## src/rtl/mem_pattern_pkg.sv

```systemverilog
// mem_pattern_pkg: shared state encoding and LFSR step function for the memory pattern initiator
package mem_pattern_pkg;

    typedef enum logic [1:0] {
        IDLE  = 2'd0,
        WRITE = 2'd1,
        READ  = 2'd2,
        DONE  = 2'd3
    } state_t;

    localparam logic [31:0] DEFAULT_POLY = 32'h80200003;

    function automatic logic [31:0] lfsr_next(input logic [31:0] l, input logic [31:0] poly);
        return (l >> 1) ^ (l[0] ? poly : 32'h0);
    endfunction

endpackage

```

## src/rtl/mem_pattern_lfsr.sv

```systemverilog
// mem_pattern_lfsr: Galois LFSR that reloads its seed on demand, with a zero seed forced to 1
module mem_pattern_lfsr
    import mem_pattern_pkg::*;
#(
    parameter logic [31:0] POLY = DEFAULT_POLY
) (
    input  logic        clk,
    input  logic        load,
    input  logic        step,
    input  logic [31:0] seed,
    output logic [31:0] value
);

    // Load wins over step so the write and read passes both start from the same seed
    always_ff @(posedge clk) begin
        if (load)
            value <= (seed == 32'h0) ? 32'h1 : seed;
        else if (step)
            value <= lfsr_next(value, POLY);
    end

endmodule

```

## src/rtl/mem_pattern_initiator.sv

```systemverilog
// mem_pattern_initiator: writes an LFSR pattern over a word range, reads it back and reports mismatches
module mem_pattern_initiator
    import mem_pattern_pkg::*;
#(
    parameter logic [31:0] ADDR_BASE = 32'h0,
    parameter int          NWORDS    = 256,
    parameter logic [31:0] SEED      = 32'h1,
    parameter logic [31:0] POLY      = DEFAULT_POLY
) (
    input  logic        clk,
    input  logic        rst,
    input  logic        start,
    output logic        busy,
    output logic        done,
    output logic        pass,
    output logic [15:0] err_count,
    output logic [31:0] fail_addr,
    output logic [31:0] fail_exp,
    output logic [31:0] fail_got,
    output logic [31:0] Address,
    output logic        MemWrite,
    output logic [31:0] Write_data,
    output logic [3:0]  Write_strb,
    output logic        MemRead,
    input  logic [31:0] Read_data
);

    state_t      r_state;
    logic [15:0] r_idx;
    logic        r_pass;
    logic [15:0] r_err;
    logic [31:0] r_fail_addr;
    logic [31:0] r_fail_exp;
    logic [31:0] r_fail_got;
    logic [31:0] w_lfsr;
    logic [31:0] w_addr;
    logic        w_last;
    logic        w_mis;
    logic        w_load;
    logic        w_step;

    mem_pattern_lfsr #(.POLY(POLY)) u_lfsr (
        .clk  (clk),
        .load (w_load),
        .step (w_step),
        .seed (SEED),
        .value(w_lfsr)
    );

    // Strobes are gated by rst so a reset cycle never touches memory, even mid-test
    always_comb begin
        w_last     = r_idx == 16'(NWORDS - 1);
        w_addr     = ADDR_BASE + {14'd0, r_idx, 2'b00};
        w_mis      = (r_state == READ) && (Read_data != w_lfsr);
        w_load     = ((r_state == IDLE) && start) || ((r_state == WRITE) && w_last);
        w_step     = (r_state == WRITE) || (r_state == READ);
        MemWrite   = !rst && (r_state == WRITE);
        MemRead    = !rst && (r_state == READ);
        Write_strb = {4{MemWrite}};
        Address    = (MemWrite || MemRead) ? w_addr : 32'h0;
        Write_data = MemWrite ? w_lfsr : 32'h0;
        busy       = (r_state == WRITE) || (r_state == READ);
        done       = r_state == DONE;
        pass       = r_pass;
        err_count  = r_err;
        fail_addr  = r_fail_addr;
        fail_exp   = r_fail_exp;
        fail_got   = r_fail_got;
    end

    // Sequencer: write pass, read-and-compare pass, one-cycle done, back to idle
    always_ff @(posedge clk) begin
        if (rst) begin
            r_state     <= IDLE;
            r_idx       <= 16'd0;
            r_pass      <= 1'b0;
            r_err       <= 16'd0;
            r_fail_addr <= 32'h0;
            r_fail_exp  <= 32'h0;
            r_fail_got  <= 32'h0;
        end else begin
            case (r_state)
                IDLE: if (start) begin
                    r_state     <= WRITE;
                    r_idx       <= 16'd0;
                    r_pass      <= 1'b0;
                    r_err       <= 16'd0;
                    r_fail_addr <= 32'h0;
                    r_fail_exp  <= 32'h0;
                    r_fail_got  <= 32'h0;
                end
                WRITE: begin
                    r_idx   <= w_last ? 16'd0 : r_idx + 16'd1;
                    r_state <= w_last ? READ : WRITE;
                end
                READ: begin
                    r_idx <= r_idx + 16'd1;
                    if (w_mis && r_err != 16'hFFFF)
                        r_err <= r_err + 16'd1;
                    if (w_mis && r_err == 16'd0) begin
                        r_fail_addr <= w_addr;
                        r_fail_exp  <= w_lfsr;
                        r_fail_got  <= Read_data;
                    end
                    if (w_last) begin
                        r_state <= DONE;
                        r_pass  <= (r_err == 16'd0) && !w_mis;
                    end
                end
                default: r_state <= IDLE;
            endcase
        end
    end

endmodule

```

## config.mk

```make
export PLATFORM = ihp-sg13g2
export DESIGN_NAME = mem_pattern_initiator
export DESIGN_NICKNAME = d
export VERILOG_FILES = /design/src/rtl/mem_pattern_pkg.sv /design/src/rtl/mem_pattern_lfsr.sv /design/src/rtl/mem_pattern_initiator.sv
export SDC_FILE = /design/constraint.sdc
export NUM_CORES = 1
export LEC_CHECK = 0
export ABC_AREA = 1
export BUFFER_PORTS_ARGS = -buffer_cell sg13g2_buf_4
export CAP_MARGIN = 20
export CORE_UTILIZATION = 50
export DETAILED_ROUTE_END_ITERATION = 12
export GPL_TIMING_DRIVEN = 0
export PLACE_DENSITY = 0.76
export SLEW_MARGIN = 20
export SYNTH_ARGS = -nofsm -noshare
export SYNTH_HDL_FRONTEND = slang
export SYNTH_HIERARCHICAL = 1
export SYNTH_SLANG_ARGS = --single-unit
export TNS_END_PERCENT = 50
```

## constraint.sdc

```tcl
create_clock -name clk -period 1.86 [get_ports clk]
set_input_delay 0 -clock clk [delete_from_list [all_inputs] [get_ports clk]]
set_output_delay 0 -clock clk [all_outputs]
set_load 0.1 [all_outputs]
```

==> run metrics, run 1 <==
RSZ-0062 raised after global routing yes; Critical Path, Cell by Cell inv_2 > nor3_2 > nand3_1 > buf_2 > nor2_2 > nand3_1 > inv_1 > nand3_1 > o21ai_1 > buf_4 > inv_4 > nand2_2 > inv_4 > buf_16 > buf_16 > buf_16 > nand2_1 > nand3_1; Area Overhead vs Synth 56.8%; crit-path leading delay family buffers and inverters; sequential area share after synthesis 49.8%; synth warn 4; normalized max-slew margin 90.5%; flops & latches, synth 147; Vias 8654; worst min path class input pin to flop; Yosys top cell by area dfrbpq_1; root buffer cell buf_8; # diodes 0; Crit Path Max Fanout 8; final setup violation count 0; critical path class flop to flop; top-area cell type share of the netlist area approximately half; WP data required ~2.1 ns; Post-synth top cells nand2_1 (223), dfrbpq_1 (147), a21oi_1 (95), o21ai_1 (90), buf_1 (82); initial antenna violation count 0; crit-path most repeated cell nand3_1; First-pass DRT Iterations 5; placed cell count between 1000 and 1500; Clock Sinks 147; # Taps 0; Final Core Density 80.4%; dpl hpwl 30300 um; Slew Viols, Final 0; cell row count 44; r2r setup slk ~0.026 ns; H-Tree Depth 5; Worst path slowest cell dfrbpq_1; Die ar. 42100 um^2; Initial Util 51.3%; FF-to-FF path depth 18; Top Ports between 200 and 250; worst-margin pin slew around 0.24 ns; clk_skew 0.0104 ns; clock group share of total power between 30 and 40%; syn_area_per_cell 14.5 um^2; Setup crit start kind flop; FF-to-FF Start r_idx[2]; Crit. End Element flop; worst skew pair latency 0.37 ns; Hold EP err_count[12]; total gr overflow 0; Die X-Extent 205 um; total power about 10000 uW; CTS tree done; Crit path largest cell delay approximately 0.20 ns; Sw Ratio 25.0%; Routed WL 41800 um; Cell Area, Placed 19300 um^2; Seq pwr share a little under half; fill cell count 1148; period utilization 98.6%; largest cells by area after synthesis dfrbpq_1 (50%), nand2_1 (11%), a21oi_1 (6.0%); layout net count 1669; first-pass GRT wire length 61200 um; maximum vdd drop 12900 uV; clk buf depth 3; max-fanout violation count 1; most common cell in the synthesized netlist nand2_1; Unique masters post-synth 31; Netlist Area Pre-Place roughly 14000 um^2; largest net degree at the start of global routing 17; Period minus WS final 1.83 ns; Num CTS Buffers 49; Port Buf Inserts 186; Psw about 2600 uW; max cap viols 0; fraction of layout cells with a size suffix above 1 22.4%; Residual DRC 0; core area 28200 um^2; Finished Layout Cells approximately 1600; antenna viol nets, final 0; power density over the cells roughly 460 nW/um^2; Wirelength per Cell 25.4 um; Final TNS setup 0 ns; Critical R2R Capture u_lfsr/value[14]; die height between 200 and 250 um; FMAX 0.545 GHz; cells after synthesis 996; Logic pwr share 17.4%; Hold Startpoint start; Hold Vio Cnt, Final 0; failing checks max-fanout violations; final RePlAce weighted congestion about 0.54; GRT Util Overall 12.9%; outcome finished with violations; Vias/cell approximately 5.3; WP buf/inv 9; Worst-path clk slew roughly 0.030 ns; number of global-route vias before repair 8446; depth of the worst hold-timing path 5; leakage power roughly 0.54 uW; design area between 20000 and 25000 um^2; internal power 7780 uW; Worst Path Arrival 2.08 ns; Initial DRC Count 523; ys flop type dfrbpq_1
cell families (layout without fill, tap and decap cells):
kind of cell	after synthesis	in the layout	synth area share (%)
AO/OA/AOI/OAI	199	199	12.8
other	3	242	0.151
XOR/XNOR	32	32	3.21
AND/OR/NAND/NOR	450	450	25.3
flip-flops	147	147	49.8
buffers and inverters	165	575	8.73
sequential cells by signal (all words and copies together) (netlist names):
name and cells:
pass 1, fail_got 32, r_idx 16, u_lfsr/value 32
fail_exp 32, err_count 16, fail_addr 16, r_state 2
cell usage in the layout, fill, tap and decap left out, types with 28 or more instances in the layout:
cell type | synthesis | routed
nand2_1 | 223 | 208
buf_1 | 82 | 184
buf_4 | 0 | 182
tiehi | 2 | 148
dfrbpq_1 | 147 | 124
a21oi_1 | 95 | 94
tielo | 1 | 94
o21ai_1 | 90 | 90
inv_1 | 68 | 76
buf_8 | 11 | 59
nor2_1 | 71 | 55
nand3_1 | 47 | 47
dlygate4sd3_1 | 0 | 34
nor2b_1 | 33 | 33
nand2_2 | 13 | 28
per-stage QoR:
step	setup WS, ns	hold slack [ns]
after floorplan	-0.217	0.111
after global placement	-0.326	0.187
after detailed placement	-0.564	0.187
after CTS	-0.0165	0.000863
after global routing	-0.108	0.0232
final	0.0260	0.0232
repair_timing:
item                                    in CTS  in global routing
hold buffers                                34                  0
endpoints found under the hold margin       37                  0
pin swaps                                   16                 29
gates cloned                                 0                  0
setup buffers                               45                 39
resized for setup                           63                 79
endpoints found under the setup margin     144                132
area by class of cell:
type / count / area, um^2 / area share, %
Sequential cell: 147 / 7240 / 31.9
Multi-Input combinational cell: 681 / 6170 / 27.2
Timing Repair Buffer: 349 / 4590 / 20.3
Tie cell: 242 / 1760 / 7.75
Clock buffer: 49 / 1500 / 6.63
Buffer: 93 / 916 / 4.04
Inverter: 71 / 415 / 1.83
Clock inverter: 13 / 70.8 / 0.312
worst min-delay path, stage by stage:
cell and delay [ns]:
buf_4 0.07, nand2_1 0.08, buf_8 0.10, nand3_1 0.05, a21oi_1 0.06
worst max path at each step:
stage / from / end / slack (ns) / cells after the start
4_1_cts: err_count[0] / err_count[13] / -0.02 / 19
2_1_floorplan: err_count[0] / err_count[9] / -0.22 / 12
5_1_grt: r_idx[2] / u_lfsr/value[16] / -0.11 / 18
3_5_place_dp: r_idx[0] / u_lfsr/value[30] / -0.56 / 17
3_3_place_gp: u_lfsr/value[0] / fail_got[15] / -0.33 / 12
6_report: r_idx[2] / u_lfsr/value[14] / 0.03 / 18
routing by layer:
| metal | global-route usage, % | part of all wire, % | vias up | wire (um) |
|---|---|---|---|---|
| Metal5 | 0 | 0 | - | 0 |
| Metal1 | - | - | 4389 | - |
| Metal4 | 1.26 | 6.0 | 0 | 2500 |
| Metal3 | 18.9 | 41 | 313 | 17000 |
| Metal2 | 33.1 | 53 | 3952 | 22300 |
power groups by stage:
stage	clock network [uW]	logic (uW)	registers, uW
after floorplan	0	763	5180
after global placement	0	1560	4840
after detailed placement	0	1610	4840
after CTS	3740	1710	4810
after global routing	3920	1900	4840
final	3740	1810	4820
Note: power is estimated with default switching activity, not from simulation.
==> run 2, diff against run 1 <==
- ABC_AREA: 1 -> not set
- PLACE_DENSITY: 0.76 -> 0.75
==> run 2 against run 1 <==
The flow still finishes with violations (max-fanout violations); synthesized area rose by 11%; non-clock buffer count fell by 7; register-to-register slack improved by 0.02 ns; worst setup slack improved by 0.020 ns; die area rose by 9.1%; critical path type unchanged; largest cell class unchanged.
==> run metrics, run 2 <==
outcome finished with violations; failing checks max-fanout violations; dpl hpwl 33400 um; fill cell count around 1400; commonest non-fill, non-tap cells in the layout buf_4 (195), nand3_1 (169), tiehi (148); Setup crit start kind flop; Top Ports between 200 and 250; Hold Vio Cnt, Final 0; Initial DRC Count 626; Yosys top cell by area dfrbpq_1; # diodes 0; First-pass DRT Iterations 4; clk_skew 0.00777 ns; Residual DRC 0; final setup violation count 0; CTS tree done; Slew Viols, Final 0; Metal4 wire len about 2800 um; Routed WL 42800 um; Period minus WS final 1.81 ns; Unique masters post-synth 37; normalized max-slew margin 87.6%; WP data required 2.10 ns; Crit Path Max Fanout 8; total power 9320 uW; Metal2 wire length 23600 um; Vias a little under 9000; Worst-path clk slew about 0.03 ns; top-area cell type share of the netlist area 44.8%; worst min path class input pin to flop; Wirelength per Cell between 20 and 30 um; worst skew pair latency 0.37 ns; Finished Layout Cells 1575; largest cells by area after synthesis dfrbpq_1 (45%), nand3_1 (9.5%), a21oi_2 (7.3%); final RePlAce weighted congestion 0.512; placed cell count 1472; cells after synthesis between 900 and 1000; Crit. End Element flop; period utilization 97.5%; Area Overhead vs Synth 45.6%; max cap viols 0; max-fanout violation count 1; Vias/cell 5.53; synth warn 4; # Taps 0; worst-margin pin slew 0.311 ns; layout net count between 1500 and 2000; flops & latches, synth 147; number of global-route vias before repair 8501; sequential area share after synthesis between 40 and 50%; most common cell in the synthesized netlist nand3_1; power density over the cells 399 nW/um^2; largest net degree at the start of global routing 17; Num CTS Buffers 49; clk buf depth 3; Die ar. 45900 um^2; DR WL Metal3 16400 um; Initial Util between 50% and 60%; GRT Util Overall 12.3%; Netlist Area Pre-Place approximately 16000 um^2; first-pass GRT wire length 63500 um; cell row count 47; total gr overflow 0; H-Tree Depth 5; root buffer cell buf_8; Worst Path Arrival ~2 ns; fraction of layout cells with a size suffix above 1 between 20 and 30%; core area 31700 um^2; critical path class flop to flop; initial antenna violation count 0; die height between 200 and 250 um; leakage power 0.718 uW; ys flop type dfrbpq_1; Die X-Extent 214 um; Post-synth top cells nand3_1 (169), dfrbpq_1 (147), a21oi_2 (81), buf_1 (74), and2_1 (57); FMAX approximately 0.55 GHz; syn_area_per_cell 16.5 um^2; Clock Sinks between 100 and 150; maximum vdd drop 11700 uV; Port Buf Inserts ~190; most common cell after layout, fill and taps aside buf_4; antenna viol nets, final 0
==> run 2: cell count changes in the layout (fill, tap and decap cells not counted), sizes merged, moves of 39 or more <==
| cell | previous run | this run |
|---|---|---|
| nor2 | 76 | 34 |
| nand2 | 236 | 52 |
| nand3 | 47 | 169 |
| and2 | 2 | 57 |
| inv | 84 | 23 |
| a21oi | 95 | 134 |
==> run 2: repair_timing <==
item                                    4_1_cts  5_1_grt
endpoints found under the setup margin      126      138
setup buffers                                 3        5
resized for setup                            21       28
pin swaps                                     2        8
hold endpoints to repair                     37        0
hold buffers                                 34        0
==> run 2: area by class of cell <==
cell class	count	area [um^2]	share of cell area, %
clock buffer	49	1500	6.43
timing repair buffer	302	3960	16.9
tie	242	1760	7.51
clock inverter	13	70.8	0.303
multi-input combinational	679	7150	30.6
buffer	133	1660	7.12
sequential	147	7220	30.9
inverter	10	56.2	0.241
==> run 2: kinds of logic after synthesis <==
family                 share of synthesized area (%)
flip-flops                                      44.8
XOR/XNOR                                        4.07
AO/OA/AOI/OAI                                   14.1
multiplexers                                   0.904
buffers and inverters                           10.5
AND/OR/NAND/NOR                                 25.4
other                                          0.136
==> run 2: power by group <==
part / internal, uW / switching, uW / total (uW)
registers: 4440 / 133 / 4570
clock network: 2570 / 1160 / 3730
logic: 368 / 653 / 1020
total: 7370 / 1950 / 9320
==> run 2: critical path, cell delays in order, from the launching register on <==
cell and delay [ns]:
dfrbpq_1 0.19, buf_8 0.08, buf_1 0.14, nor4_1 0.16
and2_1 0.14, nand4_1 0.12, a21oi_1 0.11, buf_4 0.18
buf_2 0.12, buf_1 0.16, nand3_1 0.19, a21oi_2 0.10
==> run 2: worst paths after layout <==
kind	start	to	slack, ns	depth (start not counted)
max	err_count[4]	fail_addr[6]	0.05	11
min	Read_data[24]	fail_got[24]	0.21	4
max reg2reg	err_count[4]	fail_addr[6]	0.05	11
min reg2reg	fail_addr[10]	fail_addr[10]	0.31	2
==> run 2: layer usage <==
metal   track usage (%)  part of all wire (%)
Metal2             33.2                    55
Metal3             16.9                    38
Metal4             1.23                   6.5
Metal5                0                 0.030
==> run 2: through the flow <==
| stage | hold WS [ns] | setup slack, ns | setup TNS [ns] | area (um^2) | utilization [%] |
|---|---|---|---|---|---|
| after global routing | 0.182 | -0.00314 | -0.00635 | 23400 | 73.7 |
| after floorplan | 0.121 | 0.183 | 0 | 17800 | - |
| final | 0.209 | 0.0465 | 0 | 23400 | 73.7 |
| after global placement | 0.195 | 0.0711 | 0 | 20500 | 64.6 |
| after detailed placement | 0.196 | -0.245 | -17.34 | 21000 | 66.3 |
| after CTS | 0.188 | 0.00528 | 0 | 23200 | 73.3 |
==> run 3, diff against run 2 <==
--- a/config.mk
+++ b/config.mk
@@ -12,5 +12,5 @@
 export GPL_TIMING_DRIVEN = 0
 export PLACE_DENSITY = 0.75
-export SLEW_MARGIN = 20
+export SLEW_MARGIN = 30
 export SYNTH_ARGS = -nofsm -noshare
 export SYNTH_HDL_FRONTEND = slang
==> constraint.sdc (replaced) <==
create_clock -name clk -period 1.86 [get_ports clk]
set_input_delay 0.093 -clock clk [delete_from_list [all_inputs] [get_ports clk]]
set_output_delay 0.093 -clock clk [all_outputs]
set_load 0.1 [all_outputs]
==> run 3 against run 2 <==
Critical endpoint is now fail_got[20]; via count rose by 0.46%; power about the same; worst setup slack improved by 0.030 ns; the run still ends with max-fanout violations unresolved; hold slack got worse by 0.16 ns; largest power group unchanged; wire length rose by 0.38%; global-route usage hardly changed; flip-flop and latch count stayed put.
==> run metrics, run 3 (synthesis gave the netlist of run 2 again) <==
dpl hpwl ~33000 um; critical path depth 11; Psw roughly 2000 uW; Worst-path clk slew 0.03 ns; FF-to-FF path depth 11; power density over the cells 397 nW/um^2; most common cell after layout, fill and taps aside buf_4; total power ~9300 uW; Critical R2R Capture fail_got[20]; crit-path most repeated cell buf_1; Period minus WS final 1.78 ns; WP data required between 2 and 2.5 ns; worst skew pair latency 0.38 ns; max cap viols 0; commonest non-fill, non-tap cells in the layout buf_4 (188), nand3_1 (169), tiehi (148); clk_skew about 0.016 ns; antenna viol nets, final 0; worst-margin pin slew 0.320 ns; Num CTS Buffers slightly below 50; die height between 200 and 250 um; fraction of layout cells with a size suffix above 1 27.6%; Reg area 7210 um^2; r2r setup slk 0.08 ns; CTS tree done; failing checks max-fanout violations; Crit. End Element flop; max-fanout violation count 1; Die X-Extent 214 um; crit-path leading delay family buffers and inverters; total gr overflow 0; Top Ports 220; number of global-route vias before repair between 8000 and 9000; WP buf/inv 5; leakage power 0.715 uW; Initial Util 50.6%; fill cell count 1418; Residual DRC 0; First-pass DRT Iterations 5; Die ar. 45900 um^2; Slew Viols, Final 0; root buffer cell buf_8; final RePlAce weighted congestion approximately 0.51; # diodes 0; Logic pwr share 11.0%; Hold Vio Cnt, Final 0; Routed WL ~43000 um; FF-to-FF Start err_count[4]; period utilization 95.9%; H-Tree Depth 5; Vias 8756; clk buf depth 3; # Taps 0; final setup violation count 0; Setup crit end fail_got[20]; maximum vdd drop approximately 6000 uV; pre-CTS setup slack -0.245 ns; Seq pwr share between 40% and 50%; first-pass GRT wire length 63400 um; Critical Path, Cell by Cell buf_8 > buf_1 > nor4_1 > and2_1 > nand4_1 > a21oi_1 > buf_4 > buf_2 > buf_1 > nand3_1 > a21oi_2; worst min path class input pin to flop; Worst Path Arrival 2.03 ns; FMAX 0.561 GHz; setup ws final 0.0764 ns; cell row count 47; initial antenna violation count 0; Initial DRC Count approximately 620; outcome finished with violations; Area Overhead vs Synth 46.4%; Sw Ratio 20.9%; Port Buf Inserts 186; largest net degree at the start of global routing 17; internal power 7380 uW; critical path class flop to flop; Setup crit start kind flop; Clock Sinks between 100 and 150; Crit path largest cell delay 0.19 ns; Worst Setup SP err_count[4]; Crit Path Max Fanout 8; core area 31700 um^2; GRT Util Overall 12.4%; Multi-input gate area slightly above 7000 um^2; clock group share of total power 40.0%; Wirelength per Cell about 27 um; normalized max-slew margin 87.2%; Vias/cell 5.55; Worst path slowest cell dfrbpq_1; layout net count around 1600
## run 3: per-stage QoR
| step | TNS, ns | instances | cell area, um^2 | util [%] | hold slack (ns) |
|---|---|---|---|---|---|
| floorplan | 0 | 1211 | 17800 | - | 0.214 |
| global placement | 0 | 1397 | 20500 | 64.6 | 0.288 |
| CTS | 0 | 1570 | 23200 | 73.2 | 0.0459 |
| global route | -0.0452 | 1578 | 23500 | 74.1 | 0.0165 |
| detailed placement | -17.34 | 1472 | 21000 | 66.3 | 0.289 |
| finish | 0 | 1578 | 23500 | 74.1 | 0.0458 |
## run 3: power groups by stage
stage / Clock, uW / Combinational [uW] / Sequential, uW
final: 3730 / 1030 / 4570
after global routing: 3930 / 1090 / 4580
after CTS: 3750 / 984 / 4560
after detailed placement: 0 / 925 / 4600
after global placement: 0 / 882 / 4600
after floorplan: 0 / 692 / 4540
## run 3: final cells by class
type | count | area share (%)
sequential | 147 | 30.7
multi-input combinational | 679 | 30.4
timing repair buffer | 306 | 17.4
tie | 242 | 7.47
buffer | 132 | 7.07
clock buffer | 49 | 6.40
clock inverter | 13 | 0.301
inverter | 10 | 0.255
## run 3: per-layer routing
metal   vias to the layer above  global-route usage (%)  wire length, um
Metal1                     4427                       -                -
Metal2                     3987                    33.2            23700
Metal4                        6                    1.24             2840
Metal3                      336                    16.9            16500
Metal5                        -                       0               24
## run 3: worst register-to-register path: stages (launching register included)
cell and delay [ns]:
dfrbpq_1 0.19, buf_8 0.08, buf_1 0.14, nor4_1 0.16
and2_1 0.14, nand4_1 0.12, a21oi_1 0.10, buf_4 0.18
buf_2 0.12, buf_1 0.17, nand3_1 0.15, a21oi_2 0.09
## run 3: worst min path at each step
stage / from / to / slack, ns / cells past startpoint
after floorplan: Read_data[0] / fail_got[0] / 0.21 / 2
after global placement: Read_data[9] / fail_got[9] / 0.29 / 3
after detailed placement: Read_data[8] / fail_got[8] / 0.29 / 3
after CTS: start / r_state[0] / 0.05 / 3
after global routing: start / r_state[0] / 0.02 / 3
final: start / r_state[0] / 0.05 / 3
## run 3: timing repair
| item | in CTS | in global routing |
|---|---|---|
| resized for setup | 22 | 49 |
| pin swaps | 2 | 7 |
| setup buffers | 4 | 9 |
| hold endpoints to repair | 33 | 0 |
| hold buffers | 33 | 0 |
| endpoints found under the setup margin | 147 | 137 |
